--- src/rtl/fft_frame_ctrl.sv ---
// fft_frame_ctrl: frame sequencer in front of a 2^N-point pipeline FFT.
// Holds off FFT input during a post-reset warm-up, gates ADC samples into
// whole frames (single-shot or continuous), and tracks completed output
// frames and outstanding work, flagging drain timeouts and overflow.
module fft_frame_ctrl #(
    parameter int WIDTH   = 16,
    parameter int N       = 9,
    parameter int WARMUP  = 10,
    parameter int TIMEOUT = 2048
) (
    input  logic                    clk,
    input  logic                    areset,
    input  logic                    start,
    input  logic                    mode,
    input  logic                    stop,
    input  logic                    adc_valid,
    input  logic signed [WIDTH-1:0] adc_data,
    output logic                    din_en,
    output logic signed [WIDTH-1:0] din_ad,
    input  logic                    dout_en,
    input  logic [N-1:0]            dout_cnt,
    output logic                    busy,
    output logic                    frame_done,
    output logic [15:0]             frames,
    output logic                    err
);

    localparam int unsigned WW = $clog2(WARMUP + 1);
    localparam int unsigned TW = $clog2(TIMEOUT + 1);

    typedef enum logic [1:0] {
        S_WARM,
        S_IDLE,
        S_FEED,
        S_DRAIN
    } state_t;

    state_t                  r_state;
    state_t                  w_state_nxt;
    logic                    w_accept;
    logic                    w_timeout;
    logic                    w_done;
    logic                    w_boundary;
    logic                    w_inc;
    logic                    w_dec;

    logic [WW-1:0]           r_wcnt;
    logic [TW-1:0]           r_tcnt;
    logic [N-1:0]            r_scnt;
    logic [2:0]              r_outst;
    logic                    r_pend;
    logic                    r_mode;
    logic                    r_stop_pend;
    logic                    r_din_en;
    logic signed [WIDTH-1:0] r_din_ad;
    logic                    r_frame_done;
    logic [15:0]             r_frames;
    logic                    r_err;

    assign w_done     = dout_en && (dout_cnt == '1);
    assign w_boundary = (r_state == S_FEED) && adc_valid && (r_scnt == '1);
    // A boundary and a completion in the same cycle cancel out.
    assign w_inc      = w_boundary && !w_done;
    assign w_dec      = w_done && !w_boundary;

    // State register.
    always_ff @(posedge clk or negedge areset) begin
        if (!areset) r_state <= S_WARM;
        else         r_state <= w_state_nxt;
    end

    // Next-state logic plus capture-accept and drain-timeout strobes.
    always_comb begin
        w_state_nxt = r_state;
        w_accept    = 1'b0;
        w_timeout   = 1'b0;
        case (r_state)
            S_WARM: begin
                if (r_wcnt == WW'(WARMUP)) begin
                    if (r_pend || start) begin
                        w_state_nxt = S_FEED;
                        w_accept    = 1'b1;
                    end else begin
                        w_state_nxt = S_IDLE;
                    end
                end
            end
            S_IDLE: begin
                if (start || r_pend) begin
                    w_state_nxt = S_FEED;
                    w_accept    = 1'b1;
                end
            end
            S_FEED: begin
                if (w_boundary && (!r_mode || r_stop_pend || stop))
                    w_state_nxt = S_DRAIN;
            end
            S_DRAIN: begin
                if (r_outst == '0) begin
                    w_state_nxt = S_IDLE;
                end else if (r_tcnt == TW'(TIMEOUT - 1)) begin
                    w_state_nxt = S_IDLE;
                    w_timeout   = 1'b1;
                end
            end
            default: w_state_nxt = S_WARM;
        endcase
    end

    // Warm-up and drain-timeout counters.
    always_ff @(posedge clk or negedge areset) begin
        if (!areset) begin
            r_wcnt <= '0;
            r_tcnt <= '0;
        end else begin
            if (r_state == S_WARM && r_wcnt != WW'(WARMUP)) r_wcnt <= r_wcnt + WW'(1);
            else                                            r_wcnt <= '0;
            if (r_state == S_DRAIN && !w_done) r_tcnt <= r_tcnt + TW'(1);
            else                               r_tcnt <= '0;
        end
    end

    // Capture control: pending start, latched mode, pending stop, sample count.
    always_ff @(posedge clk or negedge areset) begin
        if (!areset) begin
            r_pend      <= 1'b0;
            r_mode      <= 1'b0;
            r_stop_pend <= 1'b0;
            r_scnt      <= '0;
        end else begin
            if (w_accept)                      r_pend <= 1'b0;
            else if (r_state == S_WARM && start) r_pend <= 1'b1;

            if ((r_state == S_WARM || r_state == S_IDLE) && start) r_mode <= mode;

            if (w_accept)                       r_stop_pend <= 1'b0;
            else if (r_state == S_FEED && stop) r_stop_pend <= 1'b1;

            if (w_accept)                            r_scnt <= '0;
            else if (r_state == S_FEED && adc_valid) r_scnt <= r_scnt + N'(1);
        end
    end

    // FFT input stage: one-cycle registered pass-through of ADC samples.
    always_ff @(posedge clk or negedge areset) begin
        if (!areset) begin
            r_din_en <= 1'b0;
            r_din_ad <= '0;
        end else begin
            r_din_en <= (r_state == S_FEED) && adc_valid;
            r_din_ad <= adc_data;
        end
    end

    // Output-frame tracking, outstanding-frame count and sticky error.
    always_ff @(posedge clk or negedge areset) begin
        if (!areset) begin
            r_frame_done <= 1'b0;
            r_frames     <= '0;
            r_outst      <= '0;
            r_err        <= 1'b0;
        end else begin
            r_frame_done <= w_done;
            if (w_done) r_frames <= r_frames + 16'd1;

            if (w_timeout)                      r_outst <= '0;
            else if (w_inc && r_outst != 3'd7)  r_outst <= r_outst + 3'd1;
            else if (w_dec && r_outst != 3'd0)  r_outst <= r_outst - 3'd1;

            if (w_accept)                                      r_err <= 1'b0;
            else if (w_timeout || (w_inc && r_outst == 3'd7))  r_err <= 1'b1;
        end
    end

    assign din_en     = r_din_en;
    assign din_ad     = r_din_ad;
    assign busy       = (r_state != S_IDLE);
    assign frame_done = r_frame_done;
    assign frames     = r_frames;
    assign err        = r_err;

endmodule

--- config.mk ---
export PLATFORM = ihp-sg13g2
export DESIGN_NAME = fft_frame_ctrl
export DESIGN_NICKNAME = d
export VERILOG_FILES = /design/src/rtl/fft_frame_ctrl.sv
export SDC_FILE = /design/constraint.sdc
export NUM_CORES = 1
export LEC_CHECK = 0
export BUFFER_PORTS_ARGS = -buffer_cell sg13g2_buf_4
export CORE_ASPECT_RATIO = 1.25
export CORE_MARGIN = 24
export CORE_UTILIZATION = 49
export CTS_CLUSTER_SIZE = 7
export DETAILED_ROUTE_END_ITERATION = 7
export PLACE_DENSITY_LB_ADDON = 0.15
export SKIP_LAST_GASP = 1
export SLEW_MARGIN = 20
export SYNTH_ARGS = -nofsm -noshare
export SYNTH_HDL_FRONTEND = slang
export SYNTH_SLANG_ARGS = --single-unit
--- constraint.sdc ---
create_clock -name clk -period 1.13 [get_ports clk]
set_input_delay 0.0565 -clock clk [delete_from_list [all_inputs] [get_ports clk]]
set_output_delay 0.0565 -clock clk [all_outputs]
set_load 0.05 [all_outputs]
==> flow_summary.json, run 1 <==
{
  "outcome": "finished, violations left",
  "violations": "max-fanout violations",
  "cts.sinks": 68,
  "max_cap_viol_count": 0,
  "syn-num-nets": 288,
  "multiInputGateArea_um2": 1890,
  "wl_per_cell_um": 23.8,
  "grt_usage": 0.0658,
  "die_x_um": 141,
  "cts_tree": "done",
  "max_stage_delay_ns": 0.19,
  "place.port_buffers": 67,
  "regArea_um2": 3340,
  "cts_root_buffer": "buf_4",
  "drv_slew": 0,
  "yosysWarnings": 1,
  "area_delta_synth_final_pct": 43.3,
  "p_leak_nw": 241,
  "synth_top_area_share": 0.631,
  "core_region_area_um2": 10500,
  "drt_wl_total_um": 10200,
  "drv_fanout": 1,
  "r2r_setup_slack_ns": 0.06,
  "syn-instance-count": 256,
  "finalSetupViolations": 0,
  "ant_nets": 0,
  "yosysUniqueCellTypes": 28,
  "route.vias.total": 2307,
  "drive_above_1_share": 0.270,
  "path_max_fanout": 3,
  "grt_max_degree": 17,
  "crit_type": "register to register",
  "htreeDepth": 4,
  "die-height_um": 164,
  "hpwl_um": 7480,
  "startpoint_type": "register",
  "grt_pass1_wl_um": 16500,
  "max_freq_ghz": 0.933,
  "rsz0062_at_grt": "true",
  "grt.overflow.total": 0,
  "die_area_um2": 23100,
  "rows": 30,
  "nNetsFinal": 449,
  "dr.pass1.iters": 4,
  "antenna_found_initial": 0,
  "holdCritPathClass": "input port to register",
  "diodes": 0,
  "avgSynthCellArea_um2": 20.6,
  "drtIter0Drc": 164,
  "ioPinCount": 68,
  "avgViaCountPerCell": 5.38,
  "numCtsBuffers": 17,
  "ys_seq_area_frac": 0.631,
  "grt_pass1_vias": 2477,
  "worstMarginPinSlew_ns": 0.196,
  "fill_cells": 472,
  "initial_core_util": 0.503,
  "arrival_ns": 1.28,
  "timing.final.crit_share": 0.948,
  "peakVddDrop_uv": 8020,
  "hold_viol": 0,
  "slowest_stage": "dfrbpq_1",
  "skew_ns": 0.00281,
  "path_clk_slew_ns": 0.03,
  "required_ns": 1.34,
  "slew_headroom": 0.922,
  "gp_congestion": 0.542,
  "min_period_ns": 1.07,
  "synth.cell_area_um2": 5280,
  "yosys_register_bits": 68,
  "drc": 0,
  "fin_util": 0.721,
  "tap_cells": 0,
  "clockBufferDepth": 2,
  "finalPower_mw": 6.23,
  "clk_latency_ns": 0.33,
  "critPathCaptureType": "register",
  "synthTopCellsByArea": "dfrbpq_1 (63%), xnor2_1 (5.8%), xor2_1 (4.7%)",
  "synth_largest_area_cell": "dfrbpq_1",
  "p_per_area_nw_per_um2": 822,
  "crit_chain": "nand4_1, buf_1, buf_1, nor2_1, and3_1, xnor2_1, nor2_1"
}
==> critical path, delay by kind of cell (launching register included) <==
family / cells / cell delay [ns]
XOR/XNOR: 1 / 0.09
AND/OR/NAND/NOR: 4 / 0.50
flip-flops: 1 / 0.19
buffers and inverters: 2 / 0.18
==> sequential cells by signal, summed over array words and instances (netlist names) <==
signal,cells
frames,16
err,1
din_ad,16
r_wcnt,4
r_pend,1
din_en,1
r_tcnt,12
r_outst,3
r_stop_pend,1
frame_done,1
r_state,2
r_scnt,9
r_mode,1
==> per-stage QoR <==
step	setup TNS (ns)	hold WS [ns]	cells	setup WS [ns]	area [um2]
2_1_floorplan	-0.320	0.0887	256	-0.147	5290
3_3_place_gp	0	0.149	368	0.0588	6640
3_5_place_dp	0	0.149	368	0.0253	6640
4_1_cts	0	0.0870	420	0.0106	7450
5_1_grt	-0.0654	0.0971	429	-0.0280	7570
6_report	0	0.0876	429	0.0583	7570
==> cells by family after synthesis <==
group                     count (synthesis)  share of synthesized area
AOI/OAI and AO/OA                        15                     0.0261
xor gates and xnor gates                 38                      0.104
buffers and inverters                    13                     0.0186
DFF                                      68                      0.631
muxes                                     2                    0.00721
and+or+nand+nor                         120                      0.213
==> synthesized netlist by cell type, drive strengths merged <==
cell,n
inv,7
nor3,10
o21ai,5
and2,5
nand4,11
or3,2
xor2,17
xnor2,21
and3,3
dfrbpq,68
mux2,2
nor4,10
nor2,30
nand3b,2
or4,1
a22oi,1
buf,6
nand2,22
nor2b,6
and4,2
a21oi,9
nand2b,3
nand3,13
==> layer usage <==
metal | wire (um) | share of wire | track usage
Metal5 | 0 | 0 | 0
Metal4 | 78 | 0.0077 | 0
Metal3 | 3690 | 0.36 | 0.0865
Metal2 | 6420 | 0.63 | 0.190
==> final cells by class <==
class                   instances  area share
clock buffers                  19      0.0537
clock inverters                12     0.00863
inverters                       7     0.00503
multi-input cells             175       0.250
flip-flops and latches         68       0.442
repair buffers                148       0.241
==> power by group <==
part           internal (mW)  switching (mW)
combinational          0.409           0.449
clock                   1.12           0.688
sequential              3.50          0.0630
==> final timing paths <==
kind                                   end  cells past startpoint   startpoint
worst max-delay path            r_tcnt[10]                      7    r_tcnt[0]
worst min-delay path             frames[0]                      4  dout_cnt[1]
worst max register to register  r_tcnt[10]                      7    r_tcnt[0]
worst min register to register  frames[15]                      1   frames[15]
max in group asynchronous        din_ad[8]                      4       areset
min in group asynchronous        frames[8]                      2       areset
==> cell usage in the layout (no fill, tap or decap), types with 3 or more instances in the layout <==
master         instances
buf_4                 69
dfrbpq_1              61
buf_1                 49
nor2_1                30
nand2_1               21
xnor2_1               21
dlygate4sd3_1         21
inv_1                 19
buf_8                 19
xor2_1                17
nand3_1               13
nand4_1               11
a21oi_1                9
buf_2                  9
nor3_1                 8
dfrbpq_2               7
nor2b_1                6
nor4_2                 6
o21ai_1                5
and2_1                 4
nor4_1                 4
and3_1                 3
==> repair_timing <==
action	in CTS	in global routing
resized for setup	0	9
setup buffers	0	9
endpoints found under the hold margin	23	0
hold buffers	21	0
setup endpoints to repair	0	21
(Power assumes the default switching activity.)
==> run 2, diff against run 1 <==
Settings changed: CORE_UTILIZATION 49 to 50, CTS_BUF_LIST from default to sg13g2_buf_4 sg13g2_buf_8.
==> run 2 against run 1 <==
  * The run still ends with max-fanout violations unresolved
  * Total power down 0.69%
  * Core utilization up 2.9 points
  * Maximum frequency down 1.3%
  * Sequential share of layout area up 0.27 points
  * Count of clock-buffer cells in the layout down 2
  * Final cell count down 0.23%
==> flow_summary.json, run 2 (synthesis gave the netlist of run 1 again) <==
{
  "outcome": "finished, violations left",
  "violations": "max-fanout violations",
  "timing.final.crit_share": 0.961,
  "fill_cells": 422,
  "r2r_end": "r_outst[0]",
  "drtIter0Drc": 123,
  "holdPathEnd": "frames[5]",
  "core_region_area_um2": 10100,
  "worstMarginPinSlew_ns": 0.227,
  "min-delay-start": "dout_cnt[3]",
  "antenna_found_initial": 0,
  "grt_use_metal2": 0.187,
  "max_freq_ghz": 0.921,
  "tap_cells": 0,
  "grt_util_metal3": 0.0881,
  "use_metal4": 0,
  "holdPathStages": 5,
  "crit_family": "simple AND/OR/NAND/NOR gates",
  "hpwl_um": 7570,
  "path_max_fanout": 8,
  "die_x_um": 140,
  "grt_usage": 0.0657,
  "dr.pass1.iters": 4,
  "die_area_um2": 22800,
  "busiest_layer": "Metal2",
  "regArea_um2": 3350,
  "grt.overflow.total": 0,
  "slowest_stage": "dfrbpq_1",
  "avgViaCountPerCell": 5.36,
  "multiInputGateArea_um2": 1890,
  "worst-path-buf-inv": 2,
  "dpl_worst_slack_ns": 0.0297,
  "clockBufferDepth": 2,
  "drv_slew": 0,
  "final_cell_area_um2": 7540,
  "p_per_area_nw_per_um2": 821,
  "r2r_cells": 7,
  "ioPinCount": 68,
  "hold_viol": 0,
  "skew_ns": 0.00279,
  "final_common_cell": "buf_4",
  "initial_core_util": 0.526,
  "path_clk_slew_ns": 0.03,
  "min_period_ns": 1.09,
  "grt_pass1_wl_um": 16300,
  "critPathMostFrequentCell": "nand3_1",
  "slew_headroom": 0.909,
  "final.setup.tns_ns": 0,
  "p_leak_nw": 221,
  "final_cell_mix": "buf_4 (70), dfrbpq_1 (58), buf_1 (46)",
  "setup_ws_ns": 0.0446,
  "place_area_um2": 6610,
  "arrival_ns": 1.30,
  "ant_nets": 0,
  "required_ns": 1.34,
  "crit_chain": "nand4_1, buf_2, nor4_2, buf_4, mux2_2, nand3_1, nand3_1",
  "route.vias.total": 2293,
  "max_stage_delay_ns": 0.20,
  "wl_per_cell_um": 24.1,
  "numCtsBuffers": 17,
  "crit_type": "register to register",
  "die-height_um": 163,
  "rows": 29,
  "drc": 0,
  "startpoint_type": "register",
  "clk_latency_ns": 0.33,
  "fin_util": 0.750,
  "grt_pass1_vias": 2408,
  "finalSetupViolations": 0,
  "drt_wl_total_um": 10300,
  "r2r-start": "r_scnt[2]",
  "drive_above_1_share": 0.276,
  "peakVddDrop_uv": 9320,
  "cts.sinks": 68,
  "drv_fanout": 1,
  "hold_ws_ns": 0.0886,
  "htreeDepth": 4,
  "max_cap_viol_count": 0,
  "diodes": 0,
  "cts_root_buffer": "buf_4",
  "place.port_buffers": 67,
  "critPathCaptureType": "register",
  "r2r_setup_slack_ns": 0.04,
  "area_delta_synth_final_pct": 42.7,
  "holdCritPathClass": "input port to register",
  "cp_num_cells": 7,
  "cts_tree": "done",
  "grt_max_degree": 17,
  "gp_congestion": 0.549,
  "nNetsFinal": 447
}
run 2: cell types whose count changed in the layout (fill, tap and decap cells not counted), sizes merged:
cell  delta
inv      +3
buf      -4
run 2: worst max path at each step:
stage,startpoint,to,slack (ns)
floorplan,frames[0],frames[11],-0.15
global placement,dout_cnt[4],frames[11],0.03
detailed placement,dout_cnt[4],r_outst[1],0.03
CTS,r_scnt[1],err,0.01
global route,r_scnt[2],r_outst[2],-0.01
finish,r_scnt[2],r_outst[0],0.04
run 2: final cells by class:
cell class / count / share of cell area
clock buffers: 17 / 0.0520
clock inverters: 15 / 0.0108
inverters: 7 / 0.00506
multi-input cells: 175 / 0.251
flip-flops and latches: 68 / 0.444
repair buffers: 146 / 0.237
run 2: power by group:
group / internal (mW) / total, mW / switching, mW
combinational: 0.371 / 0.802 / 0.432
clock: 1.11 / 1.80 / 0.694
sequential: 3.50 / 3.58 / 0.0774
total: 4.98 / 6.18 / 1.20
run 2: through the flow:
step / cells / power, mW
2_1_floorplan: 256 / 4.01
3_3_place_gp: 366 / 4.32
3_5_place_dp: 367 / 4.34
4_1_cts: 419 / 6.18
5_1_grt: 428 / 6.43
6_report: 428 / 6.18
run 2: metal layers:
layer,share of wire,vias up,wire (um)
Metal5,0,-,0
Metal4,0.0067,0,69
Metal3,0.37,17,3770
Metal2,0.63,1017,6470
Metal1,-,1259,-
run 2: worst min-delay path, cell delays in order:
cell	delay (ns)
buf_4	0.06
nand2_1	0.07
nor4_2	0.05
and2_2	0.10
xor2_1	0.05
run 2: repair_timing:
| action | in CTS | in global routing |
|---|---|---|
| hold endpoints to repair | 20 | 1 |
| hold buffers | 20 | 1 |
| setup buffers | 0 | 8 |
| setup endpoints to repair | 0 | 20 |
| resized for setup | 0 | 12 |
